<file path="src/rtl/st_addsub_mc_if.sv">
// Handshake/operand bundle for st_addsub_mc.
// master: drives start/sub/ci/a/b and observes busy/done/s/co/ovf.
// slave : the adder side, the reverse directions.
interface st_addsub_mc_if #(
   parameter int WIDTH = 16
);
   logic             start;  // request, sampled only while busy is low
   logic             sub;    // 0: a+b+ci, 1: a-b
   logic             ci;     // carry-in, add mode only
   logic [WIDTH-1:0] a;      // operand A
   logic [WIDTH-1:0] b;      // operand B
   logic             busy;   // operation in progress
   logic             done;   // one-cycle pulse, s/co/ovf just updated
   logic [WIDTH-1:0] s;      // registered result
   logic             co;     // carry out of MSB (sub: 1 = no borrow)
   logic             ovf;    // two's-complement overflow

   modport master (
      output start, sub, ci, a, b,
      input  busy, done, s, co, ovf
   );

   modport slave (
      input  start, sub, ci, a, b,
      output busy, done, s, co, ovf
   );
endinterface

</file>
<file path="src/rtl/st_addsub_mc.sv">
// Multi-cycle add/subtract, DIGIT bits per clock through a DIGIT-bit ripple chain.
// Latency: CYCLES+1 edges from the accepting start edge to done (CYCLES = WIDTH/DIGIT).
// Backpressure: none queued; start is ignored while busy, one result per CYCLES+1 cycles.
//
// Ports: clk, rst (async, active-high) and bus (slave side of st_addsub_mc_if):
//   start/sub/ci/a/b in, busy/done/s/co/ovf out. s/co/ovf only change on completion or reset.
module st_addsub_mc #(
   parameter int WIDTH = 16,
   parameter int DIGIT = 4
) (
   input  logic          clk,
   input  logic          rst,
   st_addsub_mc_if.slave bus
);

   localparam int CYCLES = WIDTH / DIGIT;
   localparam int CW     = (CYCLES > 1) ? $clog2(CYCLES) : 1;

   localparam logic [0:0]    ST_IDLE = 1'b0;
   localparam logic [0:0]    ST_RUN  = 1'b1;
   localparam logic [CW-1:0] LAST_K  = CW'(CYCLES - 1);

   logic [0:0]       state_q, state_d;
   logic [WIDTH-1:0] op_a_q,  op_a_d;
   logic [WIDTH-1:0] op_b_q,  op_b_d;   // already inverted for subtract
   logic             carry_q, carry_d;  // carry between digits
   logic [CW-1:0]    cnt_q,   cnt_d;    // digit index k
   logic [WIDTH-1:0] res_q,   res_d;    // partial result, never visible outside
   logic [WIDTH-1:0] s_q,     s_d;
   logic             co_q,    co_d;
   logic             ovf_q,   ovf_d;
   logic             done_q,  done_d;

   // Digit slice and ripple chain
   int               base;
   logic [DIGIT-1:0] dig_a;
   logic [DIGIT-1:0] dig_b;
   logic [DIGIT-1:0] dig_s;
   logic [DIGIT:0]   chain_c;

   always_comb begin
      base       = int'(cnt_q) * DIGIT;
      dig_a      = op_a_q[base +: DIGIT];
      dig_b      = op_b_q[base +: DIGIT];
      dig_s      = '0;
      chain_c    = '0;
      chain_c[0] = carry_q;
      for (int i = 0; i < DIGIT; i++) begin
         dig_s[i]      = dig_a[i] ^ dig_b[i] ^ chain_c[i];
         chain_c[i+1]  = (dig_a[i] & dig_b[i]) | (chain_c[i] & (dig_a[i] ^ dig_b[i]));
      end
   end

   // Next-state logic
   always_comb begin
      state_d = state_q;
      op_a_d  = op_a_q;
      op_b_d  = op_b_q;
      carry_d = carry_q;
      cnt_d   = cnt_q;
      res_d   = res_q;
      s_d     = s_q;
      co_d    = co_q;
      ovf_d   = ovf_q;
      done_d  = 1'b0;

      case (state_q)
         ST_IDLE: begin
            if (bus.start) begin
               op_a_d  = bus.a;
               // Subtract as a + ~b + 1: the +1 enters as the initial carry.
               op_b_d  = bus.sub ? ~bus.b : bus.b;
               carry_d = bus.sub ? 1'b1 : bus.ci;
               cnt_d   = '0;
               state_d = ST_RUN;
            end
         end
         ST_RUN: begin
            res_d[base +: DIGIT] = dig_s;
            carry_d              = chain_c[DIGIT];
            if (cnt_q == LAST_K) begin
               s_d     = res_d;
               co_d    = chain_c[DIGIT];
               // Last digit holds the MSB: carry into vs. out of bit WIDTH-1.
               ovf_d   = chain_c[DIGIT] ^ chain_c[DIGIT-1];
               done_d  = 1'b1;
               cnt_d   = '0;
               state_d = ST_IDLE;
            end else begin
               cnt_d = cnt_q + CW'(1);
            end
         end
         default: state_d = ST_IDLE;
      endcase
   end

   always_ff @(posedge clk or posedge rst) begin
      if (rst) begin
         state_q <= ST_IDLE;
         op_a_q  <= '0;
         op_b_q  <= '0;
         carry_q <= 1'b0;
         cnt_q   <= '0;
         res_q   <= '0;
         s_q     <= '0;
         co_q    <= 1'b0;
         ovf_q   <= 1'b0;
         done_q  <= 1'b0;
      end else begin
         state_q <= state_d;
         op_a_q  <= op_a_d;
         op_b_q  <= op_b_d;
         carry_q <= carry_d;
         cnt_q   <= cnt_d;
         res_q   <= res_d;
         s_q     <= s_d;
         co_q    <= co_d;
         ovf_q   <= ovf_d;
         done_q  <= done_d;
      end
   end

   assign bus.busy = (state_q == ST_RUN);
   assign bus.done = done_q;
   assign bus.s    = s_q;
   assign bus.co   = co_q;
   assign bus.ovf  = ovf_q;

endmodule

</file>
<file path="src/flat_wrapper.sv">
// flat-port wrapper written by rule: the top's interface ports become plain ports
module st_addsub_mc_flat 
#(
   parameter int WIDTH = 16,
   parameter int DIGIT = 4
)
  (clk, rst, bus_start, bus_sub, bus_ci, bus_a, bus_b, bus_busy, bus_done, bus_s, bus_co, bus_ovf);
  st_addsub_mc_if #(.WIDTH(WIDTH)) bus_i ();
  input  logic clk;
  input  logic rst;
  input wire logic [$bits(bus_i.start)-1:0] bus_start;
  input wire logic [$bits(bus_i.sub)-1:0] bus_sub;
  input wire logic [$bits(bus_i.ci)-1:0] bus_ci;
  input wire logic [$bits(bus_i.a)-1:0] bus_a;
  input wire logic [$bits(bus_i.b)-1:0] bus_b;
  output wire logic [$bits(bus_i.busy)-1:0] bus_busy;
  output wire logic [$bits(bus_i.done)-1:0] bus_done;
  output wire logic [$bits(bus_i.s)-1:0] bus_s;
  output wire logic [$bits(bus_i.co)-1:0] bus_co;
  output wire logic [$bits(bus_i.ovf)-1:0] bus_ovf;
  assign bus_i.start = bus_start;
  assign bus_i.sub = bus_sub;
  assign bus_i.ci = bus_ci;
  assign bus_i.a = bus_a;
  assign bus_i.b = bus_b;
  assign bus_busy = bus_i.busy;
  assign bus_done = bus_i.done;
  assign bus_s = bus_i.s;
  assign bus_co = bus_i.co;
  assign bus_ovf = bus_i.ovf;
  st_addsub_mc #(.WIDTH(WIDTH), .DIGIT(DIGIT)) u_core (.clk(clk), .rst(rst), .bus(bus_i));
endmodule
</file>
<file path="config.mk">
export PLATFORM = asap7
export DESIGN_NAME = st_addsub_mc_flat
export DESIGN_NICKNAME = d
export VERILOG_FILES = /design/src/rtl/st_addsub_mc_if.sv /design/src/rtl/st_addsub_mc.sv /design/src/flat_wrapper.sv
export SDC_FILE = /design/constraint.sdc
export NUM_CORES = 1
export LEC_CHECK = 0
export BUFFER_PORTS_ARGS = -buffer_cell BUFx2_ASAP7_75t_R
export CAP_MARGIN = 15
export CORE_ASPECT_RATIO = 1.75
export CORE_MARGIN = 0.75
export CORE_UTILIZATION = 45
export CORNER = BC
export CTS_BUF_LIST = BUFx16f_ASAP7_75t_R
export CTS_CLUSTER_DIAMETER = 15
export DETAILED_ROUTE_END_ITERATION = 6
export HOLD_SLACK_MARGIN = 6.0
export PLACE_DENSITY = 0.7
export SYNTH_ARGS = -nofsm -noshare
export SYNTH_HDL_FRONTEND = slang
export SYNTH_SLANG_ARGS = --single-unit
</file>
<file path="constraint.sdc">
# times in ps, capacitances in fF
create_clock -name clk -period 320 [get_ports clk]
set_input_delay 16 -clock clk [delete_from_list [all_inputs] [get_ports clk]]
set_output_delay 16 -clock clk [all_outputs]
set_load 1 [all_outputs]
</file>
* Yosys cells after proc, flatten, opt, wreduce, memory -nomap -nowiden
Index checks and enable logic that the tools add are counted.
** Cells by class
- Reductions and logical operators :: 2
- $add $sub $neg :: 2
- Equality and inequality tests :: 2
- Mux-type cells :: 13
- Bitwise logic cells :: 23
- Shift operators :: 4
** Operator list (count)
- $neg A4 Y33 :: 1
- $shift A4 B33 Y16 const A :: 1
- $shiftx A4 B33 Y16 :: 1
- $shiftx A16 B5 Y4 :: 2
- $bwmux W16 :: 1
- $mux W16 :: 1
- $not A16 Y16 :: 1
- $xor A1 B1 Y1 :: 9
- $and A1 B1 Y1 :: 8
- $mux W1 :: 6
- $mux W2 :: 2
- $or A1 B1 Y1 :: 4
- $pmux W1 S2 :: 2
- $pmux W2 S2 :: 1
- $reduce_and A2 Y1 :: 2
- $add A2 B1 Y2 const B :: 1
- $eq A2 B2 Y1 const B :: 1
- $ne A2 B2 Y1 const B :: 1
- $not A1 Y1 :: 1
** Word-level totals
- Input port bits :: 37
- Logic and storage cells :: 56
- Register bits after elaboration :: 71

* Longest topological paths before layout
Gate-level depths: netlist of the first run.
- Depth after elaboration :: 11
- Depth in mapped cells :: 15
- Gate-level depth less buffers :: 13

* Worst setup path after synthesis of the first run
No wires, ideal clock.
- Path kind :: register to register
- From :: register u_core.cnt_q[0]
- To :: register u_core.s_q[15], in the netlist u_core.bus.s[15]
- Cell stages (with the launch flop) :: 15
- Required time :: 305.0 ps
- Arrival :: 316.2 ps
- Path slack :: -11.2 ps
- Path buffers :: 2
- Cells stage by stage :: DFFASRHQNx1 BUFx2 BUFx3 NAND2x1 OA211x2 AO21x1 FAx1 INVx1 FAx1 INVx1 FAx1 INVx1 FAx1 AND2x2 AOI21x1
** Between the ends
- Cells in the longest elaborated chain, start to end :: 11
** Ends and longest elaborated chain
- from (decl) :: line st_addsub_mc.sv:27 : logic [CW-1:0] cnt_q, cnt_d;
- from (signal assigned) :: line st_addsub_mc.sv:114 : cnt_q <= cnt_d;
- $shiftx A16 B5 Y4 (on tied branches) :: line st_addsub_mc.sv:43, st_addsub_mc.sv:44
- $xor A1 B1 Y1 :: line st_addsub_mc.sv:49, st_addsub_mc.sv:50
- $and A1 B1 Y1 :: line st_addsub_mc.sv:50 : chain_c[i+1] = (dig_a[i] & dig_b[i]) | (chain_c[i] & (dig_a[i] ^ dig_b[i]));
- $or A1 B1 Y1 :: line st_addsub_mc.sv:50
- $and A1 B1 Y1 :: line st_addsub_mc.sv:50
- $or A1 B1 Y1 :: line st_addsub_mc.sv:50
- $and A1 B1 Y1 :: line st_addsub_mc.sv:50
- $or A1 B1 Y1 :: line st_addsub_mc.sv:50
- $xor A1 B1 Y1 :: line st_addsub_mc.sv:49 : dig_s[i] = dig_a[i] ^ dig_b[i] ^ chain_c[i];
- $shiftx A4 B33 Y16 :: line st_addsub_mc.sv:79 : res_d[base +: DIGIT] = dig_s;
- $bwmux W16 :: line st_addsub_mc.sv:79
- to (signal assigned) :: line st_addsub_mc.sv:105 : s_q <= '0;
- to (signal assigned) :: line st_addsub_mc.sv:116 : s_q <= s_d;
- to (decl) :: line st_addsub_mc.sv:29 : logic [WIDTH-1:0] s_q, s_d;
Several ways; a longest one is shown, not always the timed one.
A chain may end at the register's enable or synchronous reset.

* Worst setup path after layout of the first run
Same ends and word-level chain as after synthesis.

==> results.toml, run 1 <==
[min_path]
hold_class = "in -> reg"

[timing]
tns_ps = 0
finalSetupViolCount = 0
slew_violations = 0
finClkSkew_ps = 3.074
min_period_over_period_pct = 96.64
hold_ws_ps = 8.236
period_needed_ps = 309.3
worstMarginPinSlew_ps = 218.0
setup_slack_ps = 10.75
relSlewSlack_pct = 31.86
hold_viol_final = 0
max_freq_mhz = 3234

[power_and_ir_drop]
irDropWorstVdd_v = 0.008462
power.switching_mw = 0.7972
comb_power_share_pct = 50.8
clkPwrFrac_pct = 17.9
leakagePower_nw = 33.39
sw_frac_of_total_pct = 36.25
seq_power_share_pct = 31.2
finalPower_mw = 2.199
p_int_mw = 1.402
power_density_nw_per_um2 = 33820

[layout]
num-fill-cells = 599
areaGrowthSynthToFinish_pct = 28.79
num_antenna_cells = 0
drive_above_1_share_pct = 41.98
stdcell_area_um2 = 65.03
layout.nets = 524

[routing]
drt_iter0_drc = 41
route.m3.wl_um = 483
vias = 3212
wl_m2_um = 263
drt-pass1-iter-count = 3
routedWlPerCell_um = 1.423
wl_m4_um = 51
ant_nets = 0
vias_per_cell = 5.463
routed_wl_um = 837
drc = 0

[floorplanning]
core-area_um2 = 110.1
io_pins = 57
start_util_pct = 45.88
rows = 51
die_area_um2 = 147.5
die_w_um = 9.507
die_h_um = 15.51

[clock_tree]
clock_sinks = 67
path_clk_slew_ps = 7
root_buffer = "BUFx16f"
cts_buffers = 9
clock_latency_ps = 37
htree_levels = 3
cts_tree = "done"
cts_max_path_buffers = 2

[grt]
grt_pass1_vias = 3222
grt_max_degree = 68
track_usage_pct = 7.593
grt_overflow_total = 0
grt_pass1_wl_mm = 1.406

[place]
gp_congestion = 0.5237
dp_hpwl_um = 622.9
pre_cts_slack_ps = -15.53
dpl_cell_area_um2 = 59.18
port-buffer-count = 56

[yosys]
postSynthAreaPerCell_um2 = 0.1539
ys.flop_type = "DFFASRHQNx1"
syn_inst = 328
synth_cell_types = 26
async_flop_share_pct = 100.0
yosysTopAreaCellShare_pct = 50.30
yosys_warnings = 1
yosysTopAreaCell = "DFFASRHQNx1"
ys_top_cells_by_area = "DFFASRHQNx1 (50%), OA21x2 (9.7%), NAND2x1 (9.5%)"
ys_seq_elements = 67
synth_area_um2 = 50.49
ys_seq_area_share_pct = 50.30

[worst_setup_path]
critPathKind = "reg -> reg"
worstPathArrival_ps = 329
crit_path_max_fanout = 9
required_ps = 340
start_kind = "flip-flop"
end_kind = "flip-flop"

[outcome]
outcome = "complete, no violations"

[run]
cap_viol_max_count = 0
## per-layer routing
metal / vias up / share of wire [%] / GRT usage [%]
M7: - / 0 / 0
M1: 1285 / - / -
M2: 1754 / 31 / 13.93
M5: 0 / 4.5 / 3.307
M4: 41 / 6.1 / 2.178
M6: 0 / 0 / 0
M3: 132 / 58 / 17.30
## power groups by stage
stage / Sequential, mW / Clock, mW / Combinational (mW)
final: 0.687 / 0.395 / 1.12
after global routing: 0.696 / 0.408 / 1.17
after global placement: 0.697 / 0 / 1.05
after CTS: 0.694 / 0.398 / 1.10
after detailed placement: 0.698 / 0 / 1.06
after floorplan: 0.672 / 0 / 0.931
## kinds of logic (layout without fill, tap and decap cells)
group           after synthesis  count (layout)  synth area share (%)
compound gates               91              91                 19.09
xor+xnor                     18              18                 5.718
fa+ha+maj                     4               4                 1.617
buf+inv                      60             152                 7.652
flops                        67              67                 50.30
other cells                   1              67               0.08663
simple gates                 87              87                 15.54
## layout by cell type, fill, tap and decap left out, types with 9 or more instances in the layout
cell type / Yosys / layout
BUFx2: 14 / 88
NAND2x1: 55 / 55
TIEHIx1: 1 / 67
OA21x2: 48 / 48
BUFx3: 3 / 10
DFFASRHQNx1: 67 / 67
AO21x1: 10 / 10
BUFx16f: 0 / 9
XOR2x2: 17 / 17
AOI21x1: 16 / 16
INVx1: 37 / 35
## path summary, 6_finish.rpt
kind                                              start                      endpoint  slack, ps  depth (start not counted)
min in group asynchronous                           rst  u_core.op_a_q[2]$_DFFE_PP0P_         26                          2
setup / recovery            u_core.cnt_q[0]$_DFFE_PP0P_  u_core.bus.s[15]$_DFFE_PP0P_         11                         14
hold reg to reg            u_core.bus.s[14]$_DFFE_PP0P_  u_core.bus.s[14]$_DFFE_PP0P_         40                          1
max in group asynchronous                           rst  u_core.op_b_q[7]$_DFFE_PP0P_        252                          2
setup reg to reg            u_core.cnt_q[0]$_DFFE_PP0P_  u_core.bus.s[15]$_DFFE_PP0P_         11                         14
hold / removal                                 bus_a[1]  u_core.op_a_q[1]$_DFFE_PP0P_          8                          3
## state kept, by name, summed over array words and instances (netlist names)
signal and cells:
u_core.res_q 12, u_core.op_a_q 16, u_core.carry_q 1, u_core.cnt_q 2
u_core.bus.ovf 1, u_core.bus.done 1, u_core.op_b_q 16, u_core.bus.s 16
u_core.bus.busy 1, u_core.bus.co 1
## Yosys cell counts, types with 3 or more instances
master        n
OAI21x1       8
OR3x1         4
OA21x2       48
XOR2x2       17
AND3x1        6
FAx1          4
BUFx2        14
BUFx3         3
OR2x2         8
AND2x2        3
BUFx6f        4
OA211x2       8
DFFASRHQNx1  67
AO21x1       10
AOI21x1      16
AND4x1        8
INVx1        37
NAND2x1      55
## worst max-delay path, stage by stage, from the launching register on
cell	delay (ps)
DFFASRHQNx1	45
BUFx6f	18
NAND2x1	6
OA211x2	25
AO21x1	19
FAx1	17
INVx1	13
FAx1	18
INVx1	13
FAx1	22
INVx1	13
FAx1	39
BUFx3	19
AND2x2	15
AOI21x1	9
## cell type report
class / count / area [um^2] / area share [%]
Clock buffer: 9 / 2.887 / 4.439
Clock inverter: 5 / 0.2916 / 0.4484
Inverter: 38 / 1.779 / 2.735
Multi-Input combinational cell: 200 / 21.18 / 32.58
Sequential cell: 67 / 25.40 / 39.06
Tap cell: 102 / 2.974 / 4.574
Tie cell: 67 / 2.931 / 4.507
Timing Repair Buffer: 100 / 7.582 / 11.66
## metrics by stage
step | utilization (%) | cells
finish | 59.09 | 588
global route | 59.09 | 588
CTS | 58.88 | 586
detailed placement | 53.78 | 539
global placement | 53.78 | 539
floorplan | - | 394
## what timing repair did
action	in CTS	in global routing
setup buffers	1	2
setup endpoints to repair	5	5
hold buffers	32	0
pin swaps	1	2
hold endpoints to repair	17	0
gates resized for setup	1	0
(Power assumes the default switching activity.)
==> inputs of run 2 (changes only) <==
- RECOVER_POWER: unset -> 50
==> results.toml, run 2 (synthesis results as in run 1) <==
[place]
gp_congestion = 0.5237
dp_hpwl_um = 622.9
port-buffer-count = 56

[layout]
multi_input_area_um2 = 21.18
layout.nets = 524
layout_common_cells = "BUFx2 (88), DFFASRHQNx1 (67), TIEHIx1 (67), NAND2x1 (55), OA21x2 (48)"
ff_latch_area_um2 = 25.40
fin_util_pct = 59.08
num-fill-cells = 600
areaGrowthSynthToFinish_pct = 28.76
drive_above_1_share_pct = 41.77
mostFrequentLayoutCell = "BUFx2"
num_antenna_cells = 0

[run]
cap_viol_max_count = 1

[timing]
period_needed_ps = 309.3
finClkSkew_ps = 3.074
max_freq_mhz = 3234
finalSetupViolCount = 0
relSlewSlack_pct = -27.44
worstMarginPinSlew_ps = 407.8
slew_violations = 68
tns_ps = 0
hold_viol_final = 0
min_period_over_period_pct = 96.64

[worst_setup_path]
regToRegStartpoint = "u_core.cnt_q[0]$_DFFE_PP0P_"
worstPathArrival_ps = 329
crit_path_max_fanout = 9
critPathKind = "reg -> reg"
end_kind = "flip-flop"
required_ps = 340
start_kind = "flip-flop"
startpoint = "u_core.cnt_q[0]$_DFFE_PP0P_"

[clock_tree]
path_clk_slew_ps = 7
clock_sinks = 67
cts_tree = "done"
clock_latency_ps = 37
root_buffer = "BUFx16f"
cts_buffers = 9
cts_max_path_buffers = 2
htree_levels = 3

[grt]
grt_max_degree = 68
grt_pass1_vias = 3222
grt_pass1_wl_mm = 1.406
track_usage_pct = 7.593
grt_overflow_total = 0

[routing]
vias_per_cell = 5.463
drt-pass1-iter-count = 3
routed_wl_um = 837
ant_nets = 0
routedWlPerCell_um = 1.423
drc = 0
vias = 3212
drt_iter0_drc = 41

[min_path]
hold_class = "in -> reg"
worstHoldStart = "bus_a[1]"

[floorplanning]
io_pins = 57
die_h_um = 15.51
die_w_um = 9.507
start_util_pct = 45.88
die_area_um2 = 147.5
core-area_um2 = 110.1
rows = 51

[outcome]
outcome = "finished with violations"
violations = "capacitance limit, slew limit"

[power_and_ir_drop]
irDropWorstVdd_v = 0.008466
leakagePower_nw = 33.37
power_density_nw_per_um2 = 33860
finalPower_mw = 2.201
==> run 2: cell count changes in the layout (fill, tap and decap cells not counted) <==
cell	delta
INVx1	+1
INVx2	-1
==> run 2: final timing paths <==
| check | depth (start not counted) | slack (ps) | endpoint |
|---|---|---|---|
| worst max register to register | 14 | 11 | u_core.bus.s[15]$_DFFE_PP0P_ |
| worst min register to register | 1 | 40 | u_core.bus.s[14]$_DFFE_PP0P_ |
| worst min-delay path | 3 | 8 | u_core.op_a_q[1]$_DFFE_PP0P_ |
| worst max-delay path | 14 | 11 | u_core.bus.s[15]$_DFFE_PP0P_ |
| max in group asynchronous | 2 | 177 | u_core.op_b_q[7]$_DFFE_PP0P_ |
| min in group asynchronous | 2 | 81 | u_core.op_a_q[2]$_DFFE_PP0P_ |
==> run 2: critical path, cell delays in order, from the launching register on <==
cell         delay, ps
DFFASRHQNx1         45
BUFx6f              18
NAND2x1              6
OA211x2             25
AO21x1              19
FAx1                17
INVx1               13
FAx1                18
INVx1               13
FAx1                22
INVx1               13
FAx1                39
BUFx3               19
AND2x2              15
AOI21x1              9
==> run 2: power breakdown <==
part           leakage, nW  switching, mW  internal [mW]
Combinational         22.0          0.545          0.573
Clock                 3.10          0.135          0.259
Sequential            8.25          0.117          0.571
Total                 33.4          0.797           1.40
==> run 2: layout make-up <==
type                       instances  area share, %
tap                              102          4.575
sequential                        67          39.07
tie                               67          4.508
timing repair buffer             100          11.66
clock buffer                       9          4.440
multi-input combinational        200          32.59
inverter                          38          2.714
clock inverter                     5         0.4485
==> run 2: timing repair <==
action	CTS	global route
hold buffers	32	0
setup endpoints to repair	5	5
hold endpoints to repair	17	0
setup buffers	1	2
pin swaps	1	2
gates resized for setup	1	0
==> run 2: per-stage QoR <==
stage	cell area, um^2	std cells	hold WS (ps)	setup WS, ps
after floorplan	53.54	394	20.43	1.230
after global placement	59.18	539	32.35	-9.489
after detailed placement	59.18	539	32.44	-15.53
after CTS	64.79	586	6.107	0.3123
after global routing	65.01	588	6.595	-1.126
final	65.01	588	8.236	10.75
==> run 2: layer usage <==
metal,global-route usage (%),vias up,routed length (um)
M1,-,1285,-
M2,13.93,1754,263
M3,17.30,132,483
M4,2.178,41,51
M5,3.307,0,38
M6,0,0,0
M7,0,-,0
